--- src/rtl/cam_pkg.sv ---
// cam_pkg: shared definitions for the camera colour path.
//   - RGB565 field positions (green taken as its upper 5 bits G[5:1])
//   - one-hot colour encodings, identical to the led[2:0] encoding
//   - FSM state encoding for color_frame_class
//   - dom_t / dom_gt: per-pixel dominance flags and the margin compare
package cam_pkg;

    localparam int R_HI = 15;
    localparam int R_LO = 11;
    localparam int G_HI = 10;
    localparam int G_LO = 6;    // G[5:1] of the 6-bit green field
    localparam int B_HI = 4;
    localparam int B_LO = 0;

    localparam logic [2:0] COL_R    = 3'b100;
    localparam logic [2:0] COL_G    = 3'b010;
    localparam logic [2:0] COL_B    = 3'b001;
    localparam logic [2:0] COL_NONE = 3'b000;

    localparam logic [1:0] ST_IDLE   = 2'd0;
    localparam logic [1:0] ST_ACCUM  = 2'd1;
    localparam logic [1:0] ST_DRAIN  = 2'd2;
    localparam logic [1:0] ST_DECIDE = 2'd3;

    typedef struct packed {
        logic r;
        logic g;
        logic b;
    } dom_t;

    // x > y + margin on 6 bits, so y + margin cannot wrap on the 5-bit scale.
    function automatic logic dom_gt(input logic [4:0] x, input logic [4:0] y,
                                    input logic [5:0] margin);
        return {1'b0, x} > ({1'b0, y} + margin);
    endfunction

endpackage

--- src/rtl/color_dom_pix.sv ---
// color_dom_pix: per-pixel dominance pipeline (stages 1-2).
//   stage 1 registers the 5-bit R/G/B components, stage 2 registers the
//   one-hot dominance flags. At most one flag can be set per pixel.
// Ports:
//   clk, rst        clock, asynchronous active-low reset
//   flush           drops every pixel in flight (frame abort / restart)
//   in_valid        pixel qualifier, already gated by the caller's FSM
//   pixel_data      RGB565 pixel
//   out_valid       stage-2 valid
//   dom             {r,g,b} dominance flags for the stage-2 pixel
module color_dom_pix
    import cam_pkg::*;
#(
    parameter int MARGIN = 2
) (
    input  logic        clk,
    input  logic        rst,
    input  logic        flush,
    input  logic        in_valid,
    input  logic [15:0] pixel_data,
    output logic        out_valid,
    output logic [2:0]  dom
);

    localparam int         STAGES  = 2;
    localparam logic [5:0] MARGIN6 = 6'(MARGIN);

    logic [STAGES:1] vld_pipe;
    logic [4:0]      r_q, g_q, b_q;
    dom_t            dom_q;

    always_ff @(posedge clk or negedge rst) begin
        if (!rst) begin
            vld_pipe <= '0;
            r_q      <= '0;
            g_q      <= '0;
            b_q      <= '0;
            dom_q    <= '0;
        end else if (flush) begin
            vld_pipe <= '0;
        end else begin
            vld_pipe <= {vld_pipe[STAGES-1:1], in_valid};
            r_q      <= pixel_data[R_HI:R_LO];
            g_q      <= pixel_data[G_HI:G_LO];
            b_q      <= pixel_data[B_HI:B_LO];
            dom_q.r  <= dom_gt(r_q, g_q, MARGIN6) && dom_gt(r_q, b_q, MARGIN6);
            dom_q.g  <= dom_gt(g_q, r_q, MARGIN6) && dom_gt(g_q, b_q, MARGIN6);
            dom_q.b  <= dom_gt(b_q, r_q, MARGIN6) && dom_gt(b_q, g_q, MARGIN6);
        end
    end

    assign out_valid = vld_pipe[STAGES];
    assign dom       = dom_q;

endmodule

--- src/rtl/color_frame_class.sv ---
// color_frame_class: per-frame colour classifier.
//   Counts red/green/blue dominant pixels over a frame and, at frame end,
//   publishes the one-hot winner through a valid/ready handshake.
// Ports:
//   p_clock, rst    pixel clock, asynchronous active-low reset
//   frame_start     frame start pulse (also aborts a frame in progress)
//   pixel_valid     pixel_data qualifier
//   pixel_data      RGB565 pixel
//   frame_done      pulse after the last pixel of a frame
//   res_ready       downstream accepts the result
//   res_valid       result available, held until accepted
//   color_code      one-hot {R,G,B}, 3'b000 = no dominant colour
//   color_count     winning class count (0 when color_code is 0)
//   busy            frame in progress (ACCUM/DRAIN/DECIDE)
//   overrun         sticky: an unaccepted result was overwritten
module color_frame_class
    import cam_pkg::*;
#(
    parameter int CNT_W   = 17,
    parameter int MARGIN  = 2,
    parameter int MIN_PIX = 1024
) (
    input  logic             p_clock,
    input  logic             rst,
    input  logic             frame_start,
    input  logic             pixel_valid,
    input  logic [15:0]      pixel_data,
    input  logic             frame_done,
    input  logic             res_ready,
    output logic             res_valid,
    output logic [2:0]       color_code,
    output logic [CNT_W-1:0] color_count,
    output logic             busy,
    output logic             overrun
);

    localparam logic [31:0] MIN_V = 32'(MIN_PIX);

    logic [1:0]       state;
    logic             drain_cnt;
    logic             pix_in;
    logic             dom_valid;
    logic [2:0]       dom;
    logic [CNT_W-1:0] cnt_r, cnt_g, cnt_b;
    logic [2:0]       win_code;
    logic [CNT_W-1:0] win_cnt;

    // Pixels enter only while accumulating; a frame_start in the same cycle
    // wins because it flushes the pipeline anyway.
    assign pix_in = pixel_valid && (state == ST_ACCUM) && !frame_start;

    color_dom_pix #(.MARGIN(MARGIN)) u_dom (
        .clk        (p_clock),
        .rst        (rst),
        .flush      (frame_start),
        .in_valid   (pix_in),
        .pixel_data (pixel_data),
        .out_valid  (dom_valid),
        .dom        (dom)
    );

    // Stage 3: saturating class counters. frame_start restarts the frame
    // from any state, so it clears unconditionally.
    always_ff @(posedge p_clock or negedge rst) begin
        if (!rst) begin
            cnt_r <= '0;
            cnt_g <= '0;
            cnt_b <= '0;
        end else if (frame_start) begin
            cnt_r <= '0;
            cnt_g <= '0;
            cnt_b <= '0;
        end else if (dom_valid) begin
            if (dom[2] && (cnt_r != '1)) cnt_r <= cnt_r + 1'b1;
            if (dom[1] && (cnt_g != '1)) cnt_g <= cnt_g + 1'b1;
            if (dom[0] && (cnt_b != '1)) cnt_b <= cnt_b + 1'b1;
        end
    end

    // Winner: strictly greater than both others and at least MIN_PIX.
    always_comb begin
        win_code = COL_NONE;
        win_cnt  = '0;
        if (cnt_r > cnt_g && cnt_r > cnt_b && 32'(cnt_r) >= MIN_V) begin
            win_code = COL_R;
            win_cnt  = cnt_r;
        end else if (cnt_g > cnt_r && cnt_g > cnt_b && 32'(cnt_g) >= MIN_V) begin
            win_code = COL_G;
            win_cnt  = cnt_g;
        end else if (cnt_b > cnt_r && cnt_b > cnt_g && 32'(cnt_b) >= MIN_V) begin
            win_code = COL_B;
            win_cnt  = cnt_b;
        end
    end

    // DRAIN lasts two cycles so the last pixel (taken with frame_done)
    // has reached the counters before DECIDE looks at them.
    always_ff @(posedge p_clock or negedge rst) begin
        if (!rst) begin
            state     <= ST_IDLE;
            drain_cnt <= 1'b0;
        end else begin
            case (state)
                ST_IDLE: begin
                    if (frame_start) state <= ST_ACCUM;
                end
                ST_ACCUM: begin
                    if (!frame_start && frame_done) begin
                        state     <= ST_DRAIN;
                        drain_cnt <= 1'b0;
                    end
                end
                ST_DRAIN: begin
                    if (frame_start)    state     <= ST_ACCUM;
                    else if (drain_cnt) state     <= ST_DECIDE;
                    else                drain_cnt <= 1'b1;
                end
                ST_DECIDE: begin
                    state <= frame_start ? ST_ACCUM : ST_IDLE;
                end
                default: state <= ST_IDLE;
            endcase
        end
    end

    // Result register: DECIDE always publishes; otherwise a transfer drops
    // res_valid and leaves the last code/count in place.
    always_ff @(posedge p_clock or negedge rst) begin
        if (!rst) begin
            res_valid   <= 1'b0;
            color_code  <= COL_NONE;
            color_count <= '0;
            overrun     <= 1'b0;
        end else if (state == ST_DECIDE) begin
            res_valid   <= 1'b1;
            color_code  <= win_code;
            color_count <= win_cnt;
            if (res_valid && !res_ready) overrun <= 1'b1;
        end else if (res_valid && res_ready) begin
            res_valid <= 1'b0;
        end
    end

    assign busy = (state != ST_IDLE);

endmodule
--- config.mk ---
export PLATFORM = ihp-sg13g2
export DESIGN_NAME = color_frame_class
export DESIGN_NICKNAME = d
export VERILOG_FILES = /design/src/rtl/cam_pkg.sv /design/src/rtl/color_dom_pix.sv /design/src/rtl/color_frame_class.sv
export SDC_FILE = /design/constraint.sdc
export NUM_CORES = 1
export LEC_CHECK = 0
export BUFFER_PORTS_ARGS = -buffer_cell sg13g2_buf_2
export CAP_MARGIN = 20
export CORE_ASPECT_RATIO = 2
export CORE_UTILIZATION = 55
export DETAILED_ROUTE_END_ITERATION = 10
export GPL_ROUTABILITY_DRIVEN = 0
export PLACE_DENSITY = 0.85
export SLEW_MARGIN = 20
export SYNTH_ARGS = -nofsm -noshare
export SYNTH_HDL_FRONTEND = slang
export SYNTH_SLANG_ARGS = --single-unit
--- constraint.sdc ---
create_clock -name p_clock -period 1.94 [get_ports p_clock]
set_input_delay 0.194 -clock p_clock [delete_from_list [all_inputs] [get_ports p_clock]]
set_output_delay 0.194 -clock p_clock [all_outputs]
set_load 0.05 [all_outputs]
Yosys cells after proc, flatten, opt, wreduce, memory -nomap -nowiden
Index checks and enable logic that the tools add are counted.
Widths: inputs -> output; s select.
{ "word_totals": {"output_inout_bits": 23, "reg_bits": 96, "in_bits": 22, "word_cells": 107} }
{ "classes": {"n_eq_ne": 10, "n_reduce_logical": 33, "muxes": 27, "order_cmp": 15, "addsub": 6} }
{ "op_table": {"columns": ["op", "count"], "rows": [
  ["$mux 17", 12],
  ["$gt 17x17->1", 6],
  ["$add 17x1->17 const B", 3],
  ["$ge 17x11->1 const B", 3],
  ["$ne 17x17->1 const B", 3],
  ["$gt 5x6->1", 6],
  ["$add 5x2->6 const B", 3],
  ["$logic_and 1x1->1", 17],
  ["$reduce_bool 2->1", 7],
  ["$mux 2", 6],
  ["$pmux 2 s4", 1],
  ["$reduce_and 2->1", 4],
  ["$mux 1", 6],
  ["$reduce_and 3->1", 2],
  ["$eq 2x2->1 const B", 2],
  ["$ne 2x2->1 const B", 2],
  ["$mux 3", 1],
  ["$ne 3x3->1 const B", 1],
  ["$eq 2x1->1 const B", 1],
  ["$logic_not 1->1", 2],
  ["$logic_not 2->1", 1],
  ["$ne 2x1->1 const B", 1],
  ["$pmux 1 s2", 1]
]} }

Logic depth before layout (Yosys ltp)
Gate-level depths: netlist of run 1.
{ "depth": {"depth_word": 6, "depth_mapped": 11, "mapped_depth_nobuf": 7} }

Cells and area by module
A second synthesis of run 1 with hierarchy kept.
{ "hier_totals": {"hier_cells": 825, "area_unflattened_um2": 12400.3} }
{ "by_module_without_submodules": {"columns": ["mod", "cells_per_inst", "area_per_inst_um2", "instances", "seq_area_each_um2"], "rows": [
  ["color_frame_class", 647, 9646.4, 1, 3723.1],
  ["color_dom_pix", 178, 2754.0, 1, 979.8]
]} }

Worst setup path after synthesis of run 1
No wires, ideal clock.
{ "synth_timing": {"path_type": "flip-flop to flip-flop", "startpoint": "reg cnt_r[1]", "endpoint": "reg cnt_r[14]", "arrival_time_ns": 1.342, "path_stages_with_launch": 12, "path_slack_ns": 0.476, "synth_period_minus_slack_ns": 1.464, "n_path_buf": 4, "setup_ns": 0.122, "required_time_ns": 1.818, "path_cell_list": "dfrbpq_1 buf_4 and2_1 buf_2 and4_1 and4_1 buf_2 and4_1 buf_2 nand3_1 xor2_1 nor2_1"} }
{ "synth_via": {"elab_chain_len": 4, "word_cells_on_any_way": 8, "classes_between": "add/sub: 1; eq/ne: 1; mux: 3; reduce/logical: 3"} }
{ "synth_rtl": {"columns": ["item", "line", "source"], "rows": [
  ["start: declaration", "color_frame_class.sv:44", "logic [CNT_W-1:0] cnt_r, cnt_g, cnt_b;"],
  ["start signal: assignment", "color_frame_class.sv:74", "if (dom[2] && (cnt_r != '1)) cnt_r <= cnt_r + 1'b1;"],
  ["$add 17x1->17 or $ne 17x17->1 (tied branches)", "color_frame_class.sv:74", null],
  ["$mux 17 or $logic_and 1x1->1 (tied branches)", "color_frame_class.sv:74", null],
  ["$mux 17 or $reduce_bool 2->1 (tied branches)", null, null],
  ["$mux 17 or $reduce_and 2->1 (tied branches)", null, null]
]} }
Several ways; a longest one is shown, not always the timed one. The select of a mux whose other input is x is not followed.
A chain may end at the register's enable or synchronous reset.

Worst setup path after layout of run 1
{ "layout_timing": {"startpoint": "reg cnt_b[11]", "endpoint": "reg color_count[4]"} }
{ "layout_via": {"elab_chain_len": 6, "word_cells_on_any_way": 14, "classes_between": "order compare: 5; mux: 3; reduce/logical: 6"} }
{ "layout_rtl": {"columns": ["item", "line", "source"], "rows": [
  ["start: declaration", "color_frame_class.sv:44", null],
  ["start signal: assignment", "color_frame_class.sv:76", "if (dom[0] && (cnt_b != '1)) cnt_b <= cnt_b + 1'b1;"],
  ["$gt 17x17->1", "color_frame_class.sv:90", "end else if (cnt_b > cnt_r && cnt_b > cnt_g && 32'(cnt_b) >= MIN_V) begin"],
  ["$logic_and 1x1->1 (2 in a row)", "color_frame_class.sv:90", null],
  ["$mux 17", "color_frame_class.sv:90", null],
  ["$mux 17", "color_frame_class.sv:87", "end else if (cnt_g > cnt_r && cnt_g > cnt_b && 32'(cnt_g) >= MIN_V) begin"],
  ["$mux 17 (*)", "color_frame_class.sv:84", "if (cnt_r > cnt_g && cnt_r > cnt_b && 32'(cnt_r) >= MIN_V) begin"],
  ["end signal: assignment", "color_frame_class.sv:137", "color_count <= win_cnt;"],
  ["end: declaration", "color_frame_class.sv:32", "output logic [CNT_W-1:0] color_count,"]
]} }
Every way passes the cells marked *; elsewhere a longest branch is shown, timed or not.

==> impl_metrics.env, run 1 <==
export IMPL_holdPathStages=3
export IMPL_worst_slack_ps=162
export IMPL_vias=6561
export IMPL_fin_crit_ps=1780
export IMPL_netlist_instances=902
export IMPL_fin_skew_ps=8.30
export IMPL_syn_area_mm2=0.0127
export IMPL_yosysSeqAreaShare_pct=37.1
export IMPL_synth_flop_cell="dfrbpq_1"
export IMPL_wl_per_cell_um=25.7
export IMPL_first_pass_iters=5
export IMPL_via_per_inst=6.79
export IMPL_place_hpwl_mm=20.0
export IMPL_synth_area_per_cell_um2=14.1
export IMPL_fin_util_pct=60.1
export IMPL_cts_tree="done"
export IMPL_finalSetupViolations=0
export IMPL_maxSlewViolCount=0
export IMPL_clk_pin_slew_worst_paths_ps=30
export IMPL_r2r_start="cnt_b[11]$_DFFE_PN0P_"
export IMPL_drv_fanout=1
export IMPL_io_buffers=43
export IMPL_power_density_mw_per_mm2=364
export IMPL_cts_sinks=96
export IMPL_layout_common_cells="97 x buf_1, 96 x dfrbpq_1, 86 x nand2_1"
export IMPL_grt_pass1_wl_mm=39.4
export IMPL_core_area_mm2=0.0227
export IMPL_synth_cell_types=30
export IMPL_layout_commonest_cell="buf_1"
export IMPL_post_place_cells=948
export IMPL_std_cell_rows=56
export IMPL_die_area_mm2=0.0356
export IMPL_cts_buffer_depth=2
export IMPL_outcome="complete, but fails checks"
export IMPL_numCtsBuffers=17
export IMPL_worstMarginPinSlew_ps=343
export IMPL_fin_cells=966
export IMPL_hold_class="input pin to register"
export IMPL_reg2reg_depth=10
export IMPL_yosys_warnings=1
export IMPL_syn_to_final_growth_pct=7.33
export IMPL_drt_iter0_drc=537
export IMPL_path_max_fanout=8
export IMPL_die_y_um=250
export IMPL_path_class="register to register"
export IMPL_io_pins=45
export IMPL_fp_dieW_um=142
export IMPL_drc=0
export IMPL_leakagePower_nw=631
export IMPL_required_ps=2120
export IMPL_start_util_pct=56.0
export IMPL_overflow=0
export IMPL_clockRootBuffer="buf_8"
export IMPL_worstHoldStart="pixel_valid"
export IMPL_tap_cells=0
export IMPL_placed_area_mm2=0.0129
export IMPL_fmax_mhz=562
export IMPL_hold_violations=0
export IMPL_ant_nets=0
export IMPL_grt_max_degree=17
export IMPL_final_area_mm2=0.0136
export IMPL_ys_ff_latch=96
export IMPL_clkLatencyLatePin_ps=300
export IMPL_finalSetupTns_ps=0
export IMPL_drv_cap=0
export IMPL_diodes=0
export IMPL_cp_startpoint="cnt_b[11]$_DFFE_PN0P_"
export IMPL_drt_wl_total_mm=24.8
export IMPL_drive_gt1_share_pct=7.04
export IMPL_num_nets_final=990
export IMPL_htreeDepth=4
export IMPL_antenna_found_initial=0
export IMPL_track_usage_pct=9.83
export IMPL_cp_end_kind="register"
export IMPL_ctsHoldBuffers=0
export IMPL_startpoint_type="register"
export IMPL_slew_headroom_pct=86.3
export IMPL_fin_crit_sh_pct=91.7
export IMPL_peakVddDrop_v=0.00400
export IMPL_whs_ps=56.1
export IMPL_synth_fp_nets=924
export IMPL_cp_arrival_ps=1960
export IMPL_violations="max-fanout violations"
export IMPL_post_place_ws_ps=138
export IMPL_grt_pass1_vias=6012
export IMPL_power_mw=4.96
==> critical path, cell delays in order (launching register included) <==
cell and delay, ps:
dfrbpq_1 190, buf_1 180, nand2b_1 140, and4_1 200, nand4_1 180, a21oi_1 140
a221oi_1 100, buf_1 170, buf_1 170, or3_1 170, nand4_1 40
==> per-layer routing <==
metal	wire length (um)	GRT usage, %
Metal5	0	0
Metal4	3340	1.94
Metal3	8320	11.5
Metal2	13200	27.8
==> state kept, by name (all words and copies together), names as in the netlist <==
signal and flops:
state 2, overrun 1, u_dom.r_q 5, res_valid 1, color_code 3, u_dom.vld_pipe 2, drain_cnt 1, u_dom.dom 3
u_dom.g_q 5, cnt_b 17, u_dom.b_q 5, cnt_g 17, cnt_r 17, color_count 17
==> final timing paths <==
kind | endpoint | slack, ps
max | color_count[4]$_DFFE_PN0P_ | 160
min | u_dom.vld_pipe[1]$_DFF_PN0_ | 60
max reg2reg | color_count[4]$_DFFE_PN0P_ | 160
min reg2reg | u_dom.vld_pipe[2]$_DFF_PN0_ | 260
max in group asynchronous | u_dom.g_q[0]$_DFFE_PN0N_ | 1260
min in group asynchronous | u_dom.r_q[0]$_DFFE_PN0N_ | 120
==> report_power, final <==
group | switching [mW] | total, mW | internal [mW]
registers | 0.0417 | 2.79 | 2.75
clock network | 0.580 | 1.81 | 1.23
logic | 0.213 | 0.356 | 0.143
==> synthesized netlist by cell type, drive strengths merged (27+ instances only) <==
master  count  area [um2]
buf       100         976
dfrbpq     96        4700
nand2      86         624
nor2       78         566
inv        48         261
nand4      48         523
xnor2      48         697
o21ai      46         417
nand2b     37         336
nand3      35         318
nor3       33         307
a21oi      32         290
nor2b      30         272
xor2       27         392
==> area by class of cell <==
class / count / area (um2)
Fill cell: 1246 / 9040
Timing Repair Buffer: 147 / 1160
Clock buffer: 17 / 749
Inverter: 48 / 261
Multi-Input combinational cell: 658 / 6750
Sequential cell: 96 / 4700
==> repair_timing <==
action / CTS / global route
endpoints found under the hold margin: 0 / 0
setup buffers: 0 / 1
setup endpoints to repair: 0 / 12
resized for setup: 0 / 0
==> cell families after synthesis <==
logic type      count (synthesis)  share of synthesized area (%)
flops                          96                           37.1
xor+xnor                       75                           8.58
mux                            18                           2.57
compound gates                117                           9.58
simple gates                  448                           32.5
buf+inv                       148                           9.75
Note: power is estimated with default switching activity, not from simulation.
==> run 2: changes to the inputs <==
- RECOVER_POWER: default -> 25
==> impl_metrics.env, run 2 (synthesized netlist as in run 1, its figures left out) <==
export IMPL_startpoint_type="register"
export IMPL_io_pins=45
export IMPL_vias=6561
export IMPL_peakVddDrop_v=0.00400
export IMPL_fin_crit_ps=1780
export IMPL_outcome="complete, but fails checks"
export IMPL_pwr_share_clk_pct=36.6
export IMPL_clockRootBuffer="buf_8"
export IMPL_cts_buffer_depth=2
export IMPL_grt_max_degree=17
export IMPL_layout_common_cells="100 x buf_1, 96 x dfrbpq_1, 86 x nand2_1"
export IMPL_worstMarginPinSlew_ps=343
export IMPL_tap_cells=0
export IMPL_post_place_cells=948
export IMPL_ctsResizeCount=0
export IMPL_drv_cap=0
export IMPL_htreeDepth=4
export IMPL_post_place_ws_ps=138
export IMPL_slew_headroom_pct=86.3
export IMPL_via_per_inst=6.79
export IMPL_die_y_um=250
export IMPL_num_nets_final=990
export IMPL_nFillCells=1246
export IMPL_syn_to_final_growth_pct=7.29
export IMPL_path_max_fanout=8
export IMPL_place_hpwl_mm=20.0
export IMPL_fmax_mhz=563
export IMPL_antenna_found_initial=0
export IMPL_wl_metal2_mm=13.2
export IMPL_drc=0
export IMPL_drv_fanout=1
export IMPL_clk_pin_slew_worst_paths_ps=30
export IMPL_required_ps=2120
export IMPL_maxSlewViolCount=0
export IMPL_hold_class="input pin to register"
export IMPL_fin_skew_ps=8.31
export IMPL_drive_gt1_share_pct=6.73
export IMPL_cts_tree="done"
export IMPL_diodes=0
export IMPL_cts_sinks=96
export IMPL_clkLatencyLatePin_ps=300
export IMPL_power_frac_seq_pct=56.3
export IMPL_leakagePower_nw=631
export IMPL_wl_metal4_mm=3.35
export IMPL_combPwrFrac_pct=7.2
export IMPL_grt_pass1_vias=6012
export IMPL_p_int_mw=4.12
export IMPL_std_cell_rows=56
export IMPL_p_sw_share_pct=16.8
export IMPL_p_sw_mw=0.834
export IMPL_wl_per_cell_um=25.7
export IMPL_worst_slack_ps=165
export IMPL_fin_crit_sh_pct=91.5
export IMPL_drt_wl_total_mm=24.8
export IMPL_cp_arrival_ps=1960
export IMPL_drt_iter0_drc=537
export IMPL_path_class="register to register"
export IMPL_die_area_mm2=0.0356
export IMPL_wl_metal3_mm=8.33
export IMPL_grt_pass1_wl_mm=39.4
export IMPL_numCtsBuffers=17
export IMPL_violations="max-fanout violations"
export IMPL_fin_cells=966
export IMPL_cp_end_kind="register"
export IMPL_core_area_mm2=0.0227
export IMPL_ant_nets=0
export IMPL_holdPathStages=3
export IMPL_track_usage_pct=9.83
export IMPL_reg2reg_depth=10
export IMPL_fp_dieW_um=142
export IMPL_layout_commonest_cell="buf_1"
export IMPL_hold_violations=0
export IMPL_finalSetupViolations=0
export IMPL_start_util_pct=56.0
export IMPL_io_buffers=43
export IMPL_power_density_mw_per_mm2=364
export IMPL_overflow=0
export IMPL_first_pass_iters=5
-- run 2: cell count changes in the layout (fill, tap and decap cells not counted) --
cell | previous run | this run
buf_1 | 97 | 100
buf_2 | 50 | 47
-- run 2: worst max-delay path, cell delays in order, from the launching register on --
cell	delay, ps
dfrbpq_1	190
buf_1	180
nand2b_1	140
and4_1	200
nand4_1	180
a21oi_1	140
a221oi_1	100
buf_1	160
buf_1	170
or3_1	170
nand4_1	40
-- run 2: repair_timing --
item | in CTS | in global routing
setup buffers | 0 | 1
endpoints found under the setup margin | 0 | 12
hold buffers | 0 | 0
-- run 2: cell type report --
cell class	count	area [um2]	share of cell area (%)
timing repair buffer	147	1150	8.46
inverter	48	261	1.92
sequential	96	4700	34.5
clock buffer	17	749	5.50
multi-input combinational	658	6750	49.6
-- run 2: per-stage QoR --
step | setup TNS [ps] | instance area [um2] | hold slack, ps | util, % | power (mW)
final | 0 | 13600 | 56.5 | 60.1 | 4.96
after CTS | 0 | 13600 | 44.1 | 60.1 | 4.99
after global routing | -57.7 | 13600 | 38.7 | 60.1 | 5.10
after floorplan | 0 | 12700 | 246 | - | 3.05
after detailed placement | 0 | 12900 | 252 | 56.8 | 3.17
after global placement | 0 | 12900 | 249 | 56.8 | 3.16
-- run 2: power groups by stage --
stage	combinational (mW)	clock (mW)	sequential (mW)
4_1_cts	0.355	1.84	2.79
3_3_place_gp	0.346	0	2.81
2_1_floorplan	0.247	0	2.81
6_report	0.355	1.81	2.79
3_5_place_dp	0.354	0	2.81
5_1_grt	0.392	1.91	2.80
-- run 2: metal layers --
metal   global-route usage, %  vias up  share of wire (%)
Metal1                      -     3279                  -
Metal2                   27.8     2859                 53
Metal3                   11.5      423                 34
Metal4                   1.94        0                 13
Metal5                      0        -                  0
-- run 2: final timing paths --
kind | startpoint | endpoint | slack, ps
max in group asynchronous | rst | u_dom.g_q[0]$_DFFE_PN0N_ | 1190
worst max-delay path | cnt_b[11]$_DFFE_PN0P_ | color_count[4]$_DFFE_PN0P_ | 160
worst min-delay path | pixel_valid | u_dom.vld_pipe[1]$_DFF_PN0_ | 60
worst max register to register | cnt_b[11]$_DFFE_PN0P_ | color_count[4]$_DFFE_PN0P_ | 160
worst min register to register | u_dom.vld_pipe[1]$_DFF_PN0_ | u_dom.vld_pipe[2]$_DFF_PN0_ | 260
min in group asynchronous | rst | u_dom.r_q[0]$_DFFE_PN0N_ | 190
